<file path="config.mk">
export PLATFORM = asap7
export DESIGN_NAME = fetch_unit
export DESIGN_NICKNAME = d
export VERILOG_FILES = /design/src/rtl/fetch_unit.sv
export SDC_FILE = /design/constraint.sdc
export NUM_CORES = 1
export LEC_CHECK = 0
export BUFFER_PORTS_ARGS = -buffer_cell BUFx2_ASAP7_75t_R
export CAP_MARGIN = 5
export CELL_PAD_IN_SITES_DETAIL_PLACEMENT = 0
export CELL_PAD_IN_SITES_GLOBAL_PLACEMENT = 2
export CORE_UTILIZATION = 30
export CORNER = WC
export CTS_BUF_LIST = BUFx16f_ASAP7_75t_R
export DETAILED_ROUTE_END_ITERATION = 7
export GPL_TIMING_DRIVEN = 0
export PLACE_DENSITY = 0.86
export SLEW_MARGIN = 10
export SYNTH_ARGS = -nofsm -noshare
export SYNTH_HDL_FRONTEND = slang
export SYNTH_SLANG_ARGS = --single-unit
</file>
<file path="constraint.sdc">
# times in ps, capacitances in fF
create_clock -name clk -period 410 [get_ports clk]
set_clock_uncertainty 20 [all_clocks]
set_input_delay 61.5 -clock clk [delete_from_list [all_inputs] [get_ports clk]]
set_output_delay 61.5 -clock clk [all_outputs]
set_load 2 [all_outputs]
</file>
<file path="src/rtl/fetch_unit.sv">
// Instruction fetch: issues one memory read per fetch and holds the word until decode takes it.
// Latency: pc_addr sampled at edge N -> mem_req after N; mem_ack at N+1 -> instr_valid after N+1.
// Backpressure: instr_ready low holds instr/instr_addr in HOLD; hlt low-gates new fetches from IDLE.
module fetch_unit #(
    parameter int ADDR_W  = 10,
    parameter int DATA_W  = 32,
    parameter int TIMEOUT = 16
) (
    input  logic              clk,
    input  logic              reset,
    input  logic              hlt,
    input  logic              flush,
    input  logic [ADDR_W-1:0] pc_addr,
    output logic              mem_req,
    output logic [ADDR_W-1:0] mem_addr,
    input  logic              mem_ack,
    input  logic [DATA_W-1:0] mem_rdata,
    output logic [DATA_W-1:0] instr,
    output logic [ADDR_W-1:0] instr_addr,
    output logic              instr_valid,
    input  logic              instr_ready,
    output logic              fetch_done,
    output logic              fetch_err
);

    typedef enum logic [1:0] {
        IDLE = 2'd0,
        REQ  = 2'd1,
        HOLD = 2'd2
    } state_t;

    // Last counter value tolerated before the outstanding request is abandoned.
    localparam logic [7:0] CNT_LAST = 8'(TIMEOUT - 1);

    state_t            state_q, state_d;
    logic              mem_req_d;
    logic [ADDR_W-1:0] mem_addr_d;
    logic [DATA_W-1:0] instr_d;
    logic [ADDR_W-1:0] instr_addr_d;
    logic              instr_valid_d;
    logic              fetch_done_d;
    logic              fetch_err_d;
    logic [7:0]        cnt_q, cnt_d;
    logic              drop_q, drop_d;

    always_ff @(posedge clk or negedge reset) begin
        if (!reset) begin
            state_q     <= IDLE;
            mem_req     <= 1'b0;
            mem_addr    <= '0;
            instr       <= '0;
            instr_addr  <= '0;
            instr_valid <= 1'b0;
            fetch_done  <= 1'b0;
            fetch_err   <= 1'b0;
            cnt_q       <= 8'd0;
            drop_q      <= 1'b0;
        end else begin
            state_q     <= state_d;
            mem_req     <= mem_req_d;
            mem_addr    <= mem_addr_d;
            instr       <= instr_d;
            instr_addr  <= instr_addr_d;
            instr_valid <= instr_valid_d;
            fetch_done  <= fetch_done_d;
            fetch_err   <= fetch_err_d;
            cnt_q       <= cnt_d;
            drop_q      <= drop_d;
        end
    end

    always_comb begin
        state_d       = state_q;
        mem_req_d     = mem_req;
        mem_addr_d    = mem_addr;
        instr_d       = instr;
        instr_addr_d  = instr_addr;
        instr_valid_d = instr_valid;
        fetch_done_d  = 1'b0;
        fetch_err_d   = 1'b0;
        cnt_d         = cnt_q;
        drop_d        = drop_q;

        unique case (state_q)
            IDLE: begin
                // flush has nothing to discard here, so only hlt matters
                if (!hlt) begin
                    mem_addr_d = pc_addr;
                    mem_req_d  = 1'b1;
                    cnt_d      = 8'd0;
                    drop_d     = 1'b0;
                    state_d    = REQ;
                end else begin
                    mem_req_d = 1'b0;
                end
            end

            REQ: begin
                if (mem_ack) begin
                    // ack takes priority over a timeout landing on the same edge
                    instr_d      = mem_rdata;
                    instr_addr_d = mem_addr;
                    mem_req_d    = 1'b0;
                    drop_d       = 1'b0;
                    if (drop_q || flush) begin
                        instr_valid_d = 1'b0;
                        state_d       = IDLE;
                    end else begin
                        instr_valid_d = 1'b1;
                        state_d       = HOLD;
                    end
                end else if (cnt_q == CNT_LAST) begin
                    mem_req_d   = 1'b0;
                    fetch_err_d = 1'b1;
                    drop_d      = 1'b0;
                    state_d     = IDLE;
                end else begin
                    // the read stays outstanding; a flush only marks its data for discard
                    cnt_d = cnt_q + 8'd1;
                    if (flush) begin
                        drop_d = 1'b1;
                    end
                end
            end

            HOLD: begin
                if (flush) begin
                    instr_valid_d = 1'b0;
                    state_d       = IDLE;
                end else if (instr_ready) begin
                    instr_valid_d = 1'b0;
                    fetch_done_d  = 1'b1;
                    state_d       = IDLE;
                end
            end

            default: begin
                mem_req_d     = 1'b0;
                instr_valid_d = 1'b0;
                drop_d        = 1'b0;
                state_d       = IDLE;
            end
        endcase
    end

endmodule

</file>
==> qor_table.md, run 1 <==
| Stage | Quantity | This run |
| --- | --- | --- |
| job | Max_cap viols | 0 |
| logic synthesis | Largest area contributor in the synthesized netlist | DFFASRHQNx1_ASAP7_75t_R |
| timing | Final TNS setup | 0 ps |
| power and ir drop | Power Total | 725 uW |
| worst setup path | Chain of cells forming the critical path | OR4x1 -> BUFx6f -> NOR3x2 -> AO32x2 -> INVx4 -> AOI22x1 |
| timing | Final Slew Violations | 0 |
| grt | Aggregate global routing overflow | 0 |
| floorplan | Effective utilization at floorplan | 30.4% |
| run status | Status | complete, no violations |
| drt | Remaining antenna violation count | 0 |
| layout | Leading cell types in the layout, fill and taps excluded | BUFx2_ASAP7_75t_R, DFFASRHQNx1_ASAP7_75t_R, TIEHIx1_ASAP7_75t_R |
| placed design | Half-perimeter wire length of the detailed placement result | 735 um |
| layout | Post-Layout Cell Count | 601 |
| timing | Final critical-path required period | 401 ps |
| logic synthesis | Average cell area after synthesis | 0.144 um2 |
| logic synthesis | Synthesis-stage register bit count | 67 |
| worst setup path | Data arrival time of the worst path | 409 ps |
| logic synthesis | Count of yosys warnings during synthesis | 1 |
| placed design | Area of placed instances | 59.0 um2 |
| worst setup path | Master of the slowest instance on the critical path | DFFASRHQNx1_ASAP7_75t_R |
| timing | Max Fclk | 2.50 GHz |
| clock network | CTS buffer count | 9 |
| power and ir drop | Switching power summed over all nets | 240 uW |
| power and ir drop | Worst ir drop on vdd | 0.00259 V |
| timing | RSZ-0062 raised after global routing | true |
| floorplan | Die Width | 14.3 um |
| power and ir drop | Relative contribution of combinational cells to total power | 38.5% |
| logic synthesis | Cell count after synthesis | 315 |
| power and ir drop | Total power divided by cell area | 11,500 nW/um2 |
| power and ir drop | Static Leakage | 634 nW |
| power and ir drop | Switching part of the total power | 33.1% |
| layout | Total area of multi-input combinational cells | 15.6 um2 |
| logic synthesis | Synth Cell Area | 45.3 um2 |
| hold path | Type of the tightest min-delay check | primary input to register |
| logic synthesis | Cells taking the most area after synthesis | DFFASRHQNx1_ASAP7_75t_R, AO21x1_ASAP7_75t_R, AND2x2_ASAP7_75t_R, INVx1_ASAP7_75t_R, OA21x2_ASAP7_75t_R |
| floorplan | Top-level port count | 104 |
| placed design | Final weighted congestion of routability-driven global placement | 0.541 |
| floorplan | Area of the die | 204 um2 |
| power and ir drop | Pint | 485 uW |
| power and ir drop | Sequential cell fraction of total power | 35.5% |
| layout | Number of fill cells in the layout | 801 |
| clock network | Clock Pin Slew Worst Setup and Hold Paths | 14 ps |
| logic synthesis | Count of unique library cells instantiated by Yosys | 28 |
| timing | Actual slew at the worst max-slew pin | 87.2 ps |
| drt | Wire length after detailed routing | 987 um |
| placed design | Post-Place Cells | 576 |
| grt | Number of global-route vias before repair | 3,272 |
| clock network | Maximum clock path buffer count | 2 |
| grt | Maximum number of pins on one net before global-route repair | 33 |
| worst setup path | Number of buffer and inverter stages on the critical path | 2 |
| clock network | Root buffer cell | BUFx16f_ASAP7_75t_R |
| layout | Fin nets | 554 |
| drt | Per-cell via count in the routed design | 5.63 |
| layout | Share of layout cells above drive strength 1 | 41.3% |
| clock network | TritonCTS clock tree | built |
| clock network | Clk sink count | 67 |
| layout | Diodes inserted | 0 |
| logic synthesis | Dominant register cell in the synthesized netlist | DFFASRHQNx1_ASAP7_75t_R |
| layout | Util after Layout | 42.3% |
| placed design | Number of port buffers | 103 |
| grt | Global-route wire length before repair | 1.59 mm |
| worst setup path | Cell type group with the largest total delay on the critical path | flip-flops |
| power and ir drop | Share of power burned in the clock network | 26.0% |
| grt | Total Routing Usage GR | 6.11% |
| worst setup path | Largest fanout of any net on the critical path | 7 |
| timing | Share of the cycle needed by the critical path after routing | 97.7% |
| worst setup path | Data required time of the critical path | 419 ps |
| layout | Register cell area after layout | 25.4 um2 |
| worst setup path | Kind of end point of the critical path | register |
| clock network | Clock latency on the worst-skew pair | 65 ps |
| timing | Max_slew headroom | 72.8% |
| drt | Count of TritonRoute iterations in the first routing pass | 3 |
| floorplan | Die Y-Extent | 14.3 um |
| logic synthesis | Async set or reset register ratio after synthesis | 100% |
| logic synthesis | Area fraction of the dominant cell type after synthesis | 56.1% |
| floorplan | Standard-cell row count | 45 |
| layout | Commonest non-fill, non-tap cell in the layout | BUFx2_ASAP7_75t_R |
| drt | Total number of vias | 3,384 |
| worst setup path | Worst Setup Start Kind | register |
| drt | DRC violation count after routing | 0 |
| layout | Final design area excluding fillers | 63.0 um2 |
| timing | Count of final hold-check violations | 0 |
| worst setup path | Worst setup path category | register to register |
| timing | Number of setup violations in the final report | 0 |
| clock network | H-tree levels | 3 |
| worst setup path | Largest stage delay, worst path | 106 ps |
| drt | Routed wire per std cell | 1.64 um |
| logic synthesis | Fraction of the yosys area taken by sequential cells | 56.1% |
| layout | Layout Area Growth over Synthesis | 39.0% |
| drt | Iter 0 DRT Violations | 48 |
| floorplan | Standard cell core area | 149 um2 |
-- per-stage QoR --
step	hold WS, ps	worst slack, ps
global placement	66.9	-1.70
floorplan	13.3	12.2
detailed placement	52.6	-4.58
finish	6.41	9.32
global route	4.32	-5.90
CTS	3.33	0.282
-- synthesized netlist by cell type, types with 2 or more instances --
| master | instances |
|---|---|
| AOI21x1_ASAP7_75t_R | 4 |
| NAND2x1_ASAP7_75t_R | 13 |
| DFFASRHQNx1_ASAP7_75t_R | 67 |
| BUFx2_ASAP7_75t_R | 15 |
| AND2x2_ASAP7_75t_R | 43 |
| AOI22x1_ASAP7_75t_R | 5 |
| OAI21x1_ASAP7_75t_R | 2 |
| OR3x1_ASAP7_75t_R | 11 |
| AND5x1_ASAP7_75t_R | 2 |
| INVx1_ASAP7_75t_R | 66 |
| OR2x2_ASAP7_75t_R | 3 |
| OR4x1_ASAP7_75t_R | 3 |
| OA21x2_ASAP7_75t_R | 13 |
| AO21x1_ASAP7_75t_R | 46 |
| AND3x1_ASAP7_75t_R | 9 |
-- cell type report --
type / count / area share (%)
Buffer: 16 / 1.97
Clock buffer: 9 / 4.58
Clock inverter: 7 / 0.694
Inverter: 67 / 4.75
Multi-Input combinational cell: 164 / 24.8
Sequential cell: 67 / 40.3
Tap cell: 90 / 4.17
Tie cell: 67 / 4.65
Timing Repair Buffer: 114 / 14.0
-- layer usage --
layer	vias up	track usage, %	wire [um]	part of all wire (%)
M4	67	2.29	82	8.3
M1	1302	-	-	-
M3	180	10.9	444	45
M5	0	3.51	61	6.2
M7	-	0	0	0
M6	0	0	0	0
M2	1835	13.5	399	40
-- cells by family after synthesis --
group,Yosys count,share of synthesized area [%]
simple gates,89,18.1
buf+inv,83,9.30
compound gates,75,16.5
flops,67,56.1
other cells,1,0.0966
-- sequential cells by signal, summed over array words and instances, names as in the netlist --
name         count
state_q          2
mem_req          1
fetch_done       1
instr_valid      1
fetch_err        1
instr           32
drop_q           1
mem_addr        10
instr_addr      10
cnt_q            8
-- what timing repair did --
| action | CTS | global route |
|---|---|---|
| endpoints found under the setup margin | 4 | 39 |
| pin swaps | 0 | 5 |
| gates resized for setup | 0 | 1 |
| hold buffers | 1 | 0 |
| setup buffers | 2 | 6 |
| hold endpoints to repair | 8 | 0 |
-- power groups by stage --
| stage | combinational, mW | clock, mW | sequential, mW |
|---|---|---|---|
| 2_1_floorplan | 0.186 | 0 | 0.259 |
| 3_3_place_gp | 0.273 | 0 | 0.262 |
| 3_5_place_dp | 0.276 | 0 | 0.262 |
| 4_1_cts | 0.282 | 0.191 | 0.258 |
| 5_1_grt | 0.296 | 0.197 | 0.261 |
| 6_report | 0.279 | 0.188 | 0.258 |
-- path summary, 6_finish.rpt --
| check | to | cells after the start | start | slack, ps |
|---|---|---|---|---|
| max | cnt_q[4]$_DFFE_PN0P_ | 6 | cnt_q[1]$_DFFE_PN0P_ | 9 |
| min reg2reg | cnt_q[3]$_DFFE_PN0P_ | 1 | cnt_q[3]$_DFFE_PN0P_ | 68 |
| max in group asynchronous | instr[19]$_DFFE_PN0P_ | 3 | reset | 284 |
| max reg2reg | cnt_q[4]$_DFFE_PN0P_ | 6 | cnt_q[1]$_DFFE_PN0P_ | 9 |
| min in group asynchronous | mem_req$_DFFE_PN0P_ | 2 | reset | 7 |
| min | fetch_done$_DFF_PN0_ | 2 | instr_ready | 6 |
Power figures use the tool's default switching activity.
==> run 2, diff against run 1 <==
Settings changed: CTS_BUF_LIST BUFx16f_ASAP7_75t_R to default.
==> qor_table.md, run 2 (synthesized netlist as in run 1, its figures left out) <==
| Stage | Quantity | This run | vs previous |
| --- | --- | --- | --- |
| grt | Maximum number of pins on one net before global-route repair | 33 | unchanged |
| floorplan | Die Y-Extent | 14.3 um | unchanged |
| timing | Max_slew headroom | 72.8% | +0.077 points |
| timing | Final critical-path required period | 394 ps | -6.58 ps |
| layout | Number of fill cells in the layout | 800 | -0.12% |
| layout | Share of layout cells above drive strength 1 | 46.1% | +4.8 points |
| grt | Number of global-route vias before repair | 3,471 | +6.1% |
| layout | Number of flip-flops under the largest register name | 32 | unchanged |
| drt | Total number of vias | 3,557 | +5.1% |
| placed design | Final weighted congestion of routability-driven global placement | 0.541 | unchanged |
| job | Max_cap viols | 0 | unchanged |
| worst setup path | Data required time of the critical path | 449 ps | +30 ps |
| floorplan | Die Width | 14.3 um | unchanged |
| clock network | Root buffer cell | BUFx4_ASAP7_75t_R |  |
| drt | DRC violation count after routing | 0 | unchanged |
| floorplan | Top-level port count | 104 | unchanged |
| timing | Share of the cycle needed by the critical path after routing | 96.1% | -1.6 points |
| clock network | H-tree levels | 3 | unchanged |
| layout | Layout Area Growth over Synthesis | 43.1% |  |
| layout | Post-Layout Cell Count | 645 | +7.3% |
| worst setup path | Cell type group with the largest total delay on the critical path | flip-flops |  |
| timing | Count of final hold-check violations | 0 | unchanged |
| worst setup path | Largest fanout of any net on the critical path | 9 | +2 |
| drt | Count of TritonRoute iterations in the first routing pass | 2 | -1 |
| drt | Per-cell via count in the routed design | 5.51 | -2.1% |
| timing | Max Fclk | 2.54 GHz | +1.7% |
| timing | RSZ-0062 raised after global routing | false |  |
| layout | Leading cell types in the layout, fill and taps excluded | BUFx2_ASAP7_75t_R, DFFASRHQNx1_ASAP7_75t_R, TIEHIx1_ASAP7_75t_R |  |
| placed design | Post-Place Cells | 576 | unchanged |
| timing | Actual slew at the worst max-slew pin | 86.9 ps | -0.248 ps |
| power and ir drop | Total power divided by cell area | 10,200 nW/um2 | -12% |
| power and ir drop | Static Leakage | 640 nW | +0.84% |
| clock network | Clock Pin Slew Worst Setup and Hold Paths | 33 ps | +19 ps |
| timing | Tightest hold margin | 13.9 ps | +7.47 ps |
| worst setup path | Worst Setup Start Kind | register |  |
| grt | Global-route wire length before repair | 1.65 mm | +4.2% |
| layout | Diodes inserted | 0 | unchanged |
| worst setup path | Number of buffer and inverter stages on the critical path | 2 | unchanged |
| clock network | Clock latency on the worst-skew pair | 91 ps | +26 ps |
| timing | Number of setup violations in the final report | 0 | unchanged |
| drt | Iter 0 DRT Violations | 40 | -17% |
| layout | Top reg by flops | instr |  |
| layout | Fin nets | 598 | +7.9% |
| layout | Commonest non-fill, non-tap cell in the layout | BUFx2_ASAP7_75t_R |  |
| run status | Status | complete, no violations |  |
| clock network | CTS buffer count | 9 | unchanged |
| hold path | Type of the tightest min-delay check | primary input to register |  |
| timing | Final TNS setup | 0 ps | unchanged |
| layout | Largest regs | instr: 32 flops, instr_addr: 10 flops, mem_addr: 10 flops |  |
| layout | Total area of multi-input combinational cells | 15.6 um2 | unchanged |
| floorplan | Effective utilization at floorplan | 30.4% | unchanged |
| clock network | Clk sink count | 67 | unchanged |
| grt | M2 usage in global routing | 13.9% | +0.40 points |
| power and ir drop | Worst ir drop on vdd | 0.00182 V | -30% |
| timing | Final Slew Violations | 0 | unchanged |
| timing | Final worst-path setup slack | 15.9 ps | +6.58 ps |
| worst setup path | Master of the slowest instance on the critical path | DFFASRHQNx1_ASAP7_75t_R |  |
| grt | Aggregate global routing overflow | 0 | unchanged |
| placed design | Number of port buffers | 103 | unchanged |
| grt | Most Crowded Layer GR | M2 |  |
| clock network | Maximum clock path buffer count | 2 | unchanged |
| layout | Register cell area after layout | 25.4 um2 | unchanged |
| worst setup path | Worst setup path category | register to register |  |
| drt | Remaining antenna violation count | 0 | unchanged |
| floorplan | Standard-cell row count | 45 | unchanged |
| grt | GR Util M3 | 11.6% | +0.75 points |
| drt | Routed wire per std cell | 1.59 um | -3.1% |
| grt | Global-route M4 utilization | 2.41% | +0.11 points |
| floorplan | Area of the die | 204 um2 | unchanged |
| clock network | TritonCTS clock tree | built |  |
| drt | Wire length after detailed routing | 1.03 mm | +4.0% |
| placed design | Half-perimeter wire length of the detailed placement result | 735 um | unchanged |
| worst setup path | Kind of end point of the critical path | register |  |
| floorplan | Standard cell core area | 149 um2 | unchanged |
| worst setup path | Chain of cells forming the critical path | OR4x1 -> BUFx6f -> NOR3x2 -> AO32x2 -> INVx4 -> AOI22x1 |  |
| placed design | Setup slack after placement | -4.58 ps | unchanged |
| worst setup path | Data arrival time of the worst path | 433 ps | +24 ps |
| worst setup path | Largest stage delay, worst path | 102 ps | -4 ps |
| grt | Total Routing Usage GR | 6.31% | +0.20 points |
## run 2: worst paths after layout
kind,from,to,slack [ps],depth (start not counted)
max,cnt_q[1]$_DFFE_PN0P_,cnt_q[4]$_DFFE_PN0P_,16,6
max in group asynchronous,reset,instr[31]$_DFFE_PN0P_,306,4
min in group asynchronous,reset,cnt_q[7]$_DFFE_PN0P_,26,4
min,flush,state_q[1]$_DFFE_PN0P_,14,4
max reg2reg,cnt_q[1]$_DFFE_PN0P_,cnt_q[4]$_DFFE_PN0P_,16,6
min reg2reg,drop_q$_DFFE_PN0P_,drop_q$_DFFE_PN0P_,68,1
## run 2: metal layers
layer / vias to the layer above / wire length [um]
M7: - / 0
M5: 0 / 61
M3: 193 / 469
M2: 1903 / 408
M1: 1390 / -
M4: 71 / 86
M6: 0 / 0
## run 2: per-stage QoR
stage / power [mW] / utilization (%) / area [um2]
after CTS: 0.665 / 42.9 / 63.9
after global placement: 0.535 / 39.2 / 58.3
final: 0.660 / 43.5 / 64.8
after global routing: 0.689 / 43.5 / 64.8
after detailed placement: 0.538 / 39.6 / 59.0
after floorplan: 0.445 / - / 48.2
## run 2: repair_timing
item                                   4_1_cts  5_1_grt
setup buffers                                3        1
setup endpoints to repair                    4       41
pin swaps                                    0        0
endpoints found under the hold margin       76       14
gates resized for setup                      0        2
hold buffers                                38       11
## run 2: area by class of cell
| class | instances | area share [%] |
|---|---|---|
| clock buffers | 14 | 2.74 |
| repair buffers | 158 | 18.6 |
| inverters | 67 | 4.61 |
| multi-input cells | 164 | 24.1 |
| tie cells | 67 | 4.52 |
| flip-flops and latches | 67 | 39.2 |
| clock inverters | 2 | 0.247 |
| well taps | 90 | 4.05 |
| plain buffers | 16 | 1.93 |
## run 2: worst reg2reg max path, stage by stage (launching register included)
cell and delay [ps]:
DFFASRHQNx1_ASAP7_75t_R 102, OR4x1_ASAP7_75t_R 67, BUFx6f_ASAP7_75t_R 38, NOR3x2_ASAP7_75t_R 30, AO32x2_ASAP7_75t_R 58, INVx4_ASAP7_75t_R 23, AOI22x1_ASAP7_75t_R 23
## run 2: power breakdown
part	internal, mW	total, mW	switching, mW
Combinational	0.136	0.287	0.150
Clock	0.0646	0.118	0.0536
Sequential	0.231	0.255	0.0246
==> run 3, diff against run 2 <==
Settings changed: CORE_UTILIZATION 30 to 31, CTS_BUF_LIST from default to BUFx8_ASAP7_75t_R, PLACE_DENSITY 0.86 to 0.89.
==> qor_table.md, run 3 (synthesized netlist as in run 1, its figures left out) <==
| Stage | Quantity | This run | vs previous |
| --- | --- | --- | --- |
| worst setup path | Launch point of the worst path | cnt_q[1]$_DFFE_PN0P_ |  |
| job | Max_cap viols | 0 | unchanged |
| power and ir drop | Sequential cell fraction of total power | 39.2% | +0.5 points |
| layout | Layout Area Growth over Synthesis | 35.9% |  |
| worst setup path | Most repeated library cell on the critical path | OR3x1_ASAP7_75t_R |  |
| placed design | Half-perimeter wire length of the detailed placement result | 730 um | -0.69% |
| worst setup path | Reg2Reg Launch Point | cnt_q[1]$_DFFE_PN0P_ |  |
| power and ir drop | Relative contribution of combinational cells to total power | 42.7% | -0.7 points |
| clock network | Clock Pin Slew Worst Setup and Hold Paths | 21 ps | -12 ps |
| floorplan | Area of the die | 198 um2 | -2.8% |
| clock network | Root buffer cell | BUFx8_ASAP7_75t_R |  |
| layout | Diodes inserted | 0 | unchanged |
| placed design | Area of placed instances | 58.9 um2 | -0.20% |
| worst setup path | Cell type group with the largest total delay on the critical path | simple AND/OR/NAND/NOR gates |  |
| clock network | Clk sink count | 67 | unchanged |
| timing | Final worst-path setup slack | 10.6 ps | -5.33 ps |
| clock network | H-tree levels | 3 | unchanged |
| worst setup path | Reg-to-reg slack, setup | 11 ps | -5 ps |
| layout | Top reg by flops | instr |  |
| timing | Max_slew headroom | 69.9% | -2.9 points |
| floorplan | Standard cell core area | 143 um2 | -3.9% |
| timing | Share of the cycle needed by the critical path after routing | 97.4% | +1.3 points |
| power and ir drop | Static Leakage | 598 nW | -6.5% |
| placed design | Number of port buffers | 103 | unchanged |
| drt | DRC violation count after routing | 0 | unchanged |
| layout | Leading cell types in the layout, fill and taps excluded | BUFx2_ASAP7_75t_R, INVx1_ASAP7_75t_R, DFFASRHQNx1_ASAP7_75t_R, TIEHIx1_ASAP7_75t_R, AO21x1_ASAP7_75t_R |  |
| layout | Number of flip-flops under the largest register name | 32 | unchanged |
| floorplan | Die Y-Extent | 14.1 um | -1.4% |
| worst setup path | Largest stage delay, worst path | 108 ps | +7 ps |
| worst setup path | Kind of end point of the critical path | register |  |
| floorplan | Top-level port count | 104 | unchanged |
| worst setup path | Data required time of the critical path | 433 ps | -16 ps |
| placed design | Setup slack after placement | -4.22 ps | +0.367 ps |
| power and ir drop | Worst ir drop on vdd | 0.00192 V | +5.4% |
| run status | Status | complete, no violations |  |
| clock network | Clock latency on the worst-skew pair | 75 ps | -16 ps |
| power and ir drop | Switching power summed over all nets | 225 uW | -1.4% |
| worst setup path | Largest fanout of any net on the critical path | 9 | unchanged |
| drt | Per-cell via count in the routed design | 5.65 | +2.4% |
| timing | Final Slew Violations | 0 | unchanged |
| timing | Max Fclk | 2.50 GHz | -1.3% |
| floorplan | Die Width | 14.1 um | -1.4% |
| worst setup path | Worst setup path category | register to register |  |
| power and ir drop | Pint | 429 uW | -0.44% |
| timing | Number of setup violations in the final report | 0 | unchanged |
| worst setup path | Data arrival time of the worst path | 422 ps | -11 ps |
| drt | Iter 0 DRT Violations | 42 | +5.0% |
| grt | Aggregate global routing overflow | 0 | unchanged |
| timing | Final critical-path required period | 399 ps | +5.33 ps |
| hold path | Type of the tightest min-delay check | primary input to register |  |
| layout | Commonest non-fill, non-tap cell in the layout | BUFx2_ASAP7_75t_R |  |
| floorplan | Standard-cell row count | 44 | -2.2% |
| worst setup path | Chain of cells forming the critical path | OR4x1 -> BUFx6f -> OR3x1 -> OR3x1 -> AOI22x1 |  |
| power and ir drop | Share of power burned in the clock network | 18.1% | +0.2 points |
| drt | Wire length after detailed routing | 973 um | -5.2% |
| grt | Maximum number of pins on one net before global-route repair | 26 | -21% |
| grt | Number of global-route vias before repair | 3,176 | -8.5% |
| timing | Final TNS setup | 0 ps | unchanged |
| drt | Count of TritonRoute iterations in the first routing pass | 3 | +1 |
| layout | Fin nets | 554 | -7.4% |
| layout | Final design area excluding fillers | 61.6 um2 | -5.0% |
| worst setup path | Number of buffer and inverter stages on the critical path | 1 | -1 |
| drt | Routed wire per std cell | 1.63 um | +2.3% |
| drt | Remaining antenna violation count | 0 | unchanged |
| timing | RSZ-0062 raised after global routing | false |  |
| hold path | Startpoint of the worst hold path | flush |  |
| layout | Largest regs | instr: 32 flops, instr_addr: 10 flops, mem_addr: 10 flops |  |
| drt | Total number of vias | 3,376 | -5.1% |
| layout | Number of fill cells in the layout | 768 | -4.0% |
| floorplan | Effective utilization at floorplan | 31.7% | +1.2 points |
| layout | Share of layout cells above drive strength 1 | 41.0% | -5.1 points |
| clock network | CTS buffer count | 9 | unchanged |
| grt | Global-route wire length before repair | 1.54 mm | -6.8% |
| timing | Actual slew at the worst max-slew pin | 96.3 ps | +9.41 ps |
| clock network | TritonCTS clock tree | built |  |
| power and ir drop | Total power divided by cell area | 10,600 nW/um2 | +4.5% |
| worst setup path | Master of the slowest instance on the critical path | DFFASRHQNx1_ASAP7_75t_R |  |
| placed design | Final weighted congestion of routability-driven global placement | 0.532 | -1.6% |
| timing | Count of final hold-check violations | 0 | unchanged |
| clock network | Maximum clock path buffer count | 2 | unchanged |
| power and ir drop | Switching part of the total power | 34.4% | -0.23 points |
| worst setup path | Worst Setup Start Kind | register |  |
| grt | Total Routing Usage GR | 6.21% | -0.096 points |
| power and ir drop | Power Total | 655 uW | -0.79% |
| layout | Util after Layout | 43.0% | -0.50 points |
[run 3: cell count changes in the layout (fill, tap and decap cells not counted), sizes merged]
| cell | previous run | this run |
|---|---|---|
| BUF | 188 | 140 |
| INV | 69 | 72 |
[run 3: layout make-up]
type	instances	area (um2)	share of cell area, %
sequential	67	25.4	41.3
tap	88	2.57	4.17
buffer	16	1.24	2.01
multi-input combinational	164	15.6	25.4
inverter	67	2.99	4.86
clock buffer	10	1.75	2.84
tie	67	2.93	4.76
timing repair buffer	114	8.78	14.3
clock inverter	5	0.262	0.426
[run 3: final timing paths]
path                                          endpoint  depth (start not counted)
worst max-delay path              cnt_q[7]$_DFFE_PN0P_                          5
worst min-delay path            state_q[1]$_DFFE_PN0P_                          3
worst max register to register    cnt_q[7]$_DFFE_PN0P_                          5
worst min register to register      drop_q$_DFFE_PN0P_                          1
max in group asynchronous           drop_q$_DFFE_PN0P_                          5
min in group asynchronous        instr[20]$_DFFE_PN0P_                          3
[run 3: power groups by stage]
stage               sequential [mW]  clock [mW]  combinational [mW]
floorplan                     0.259           0               0.186
global placement              0.262           0               0.273
detailed placement            0.262           0               0.276
CTS                           0.257       0.122               0.282
global route                  0.260       0.127               0.296
finish                        0.257       0.119               0.280
[run 3: per-layer routing]
metal	global-route usage, %	wire length, um
M4	2.71	109
M2	15.0	403
M3	10.4	411
M7	0	0
M5	2.87	47
M6	0	0
[run 3: metrics by stage]
step	hold slack, ps	std cells
2_1_floorplan	13.3	381
3_3_place_gp	67.1	572
3_5_place_dp	63.7	574
4_1_cts	9.47	595
5_1_grt	9.84	598
6_report	12.5	598
[run 3: what timing repair did]
item	in CTS	in global routing
setup endpoints to repair	4	28
cloned	0	0
pin swaps	0	2
gates resized for setup	0	1
endpoints found under the hold margin	22	0
setup buffers	2	3
hold buffers	4	0
[run 3: worst register-to-register path, stage by stage (launching register included)]
cell and delay, ps:
DFFASRHQNx1_ASAP7_75t_R 108, OR4x1_ASAP7_75t_R 68, BUFx6f_ASAP7_75t_R 38, OR3x1_ASAP7_75t_R 59, OR3x1_ASAP7_75t_R 53, AOI22x1_ASAP7_75t_R 22
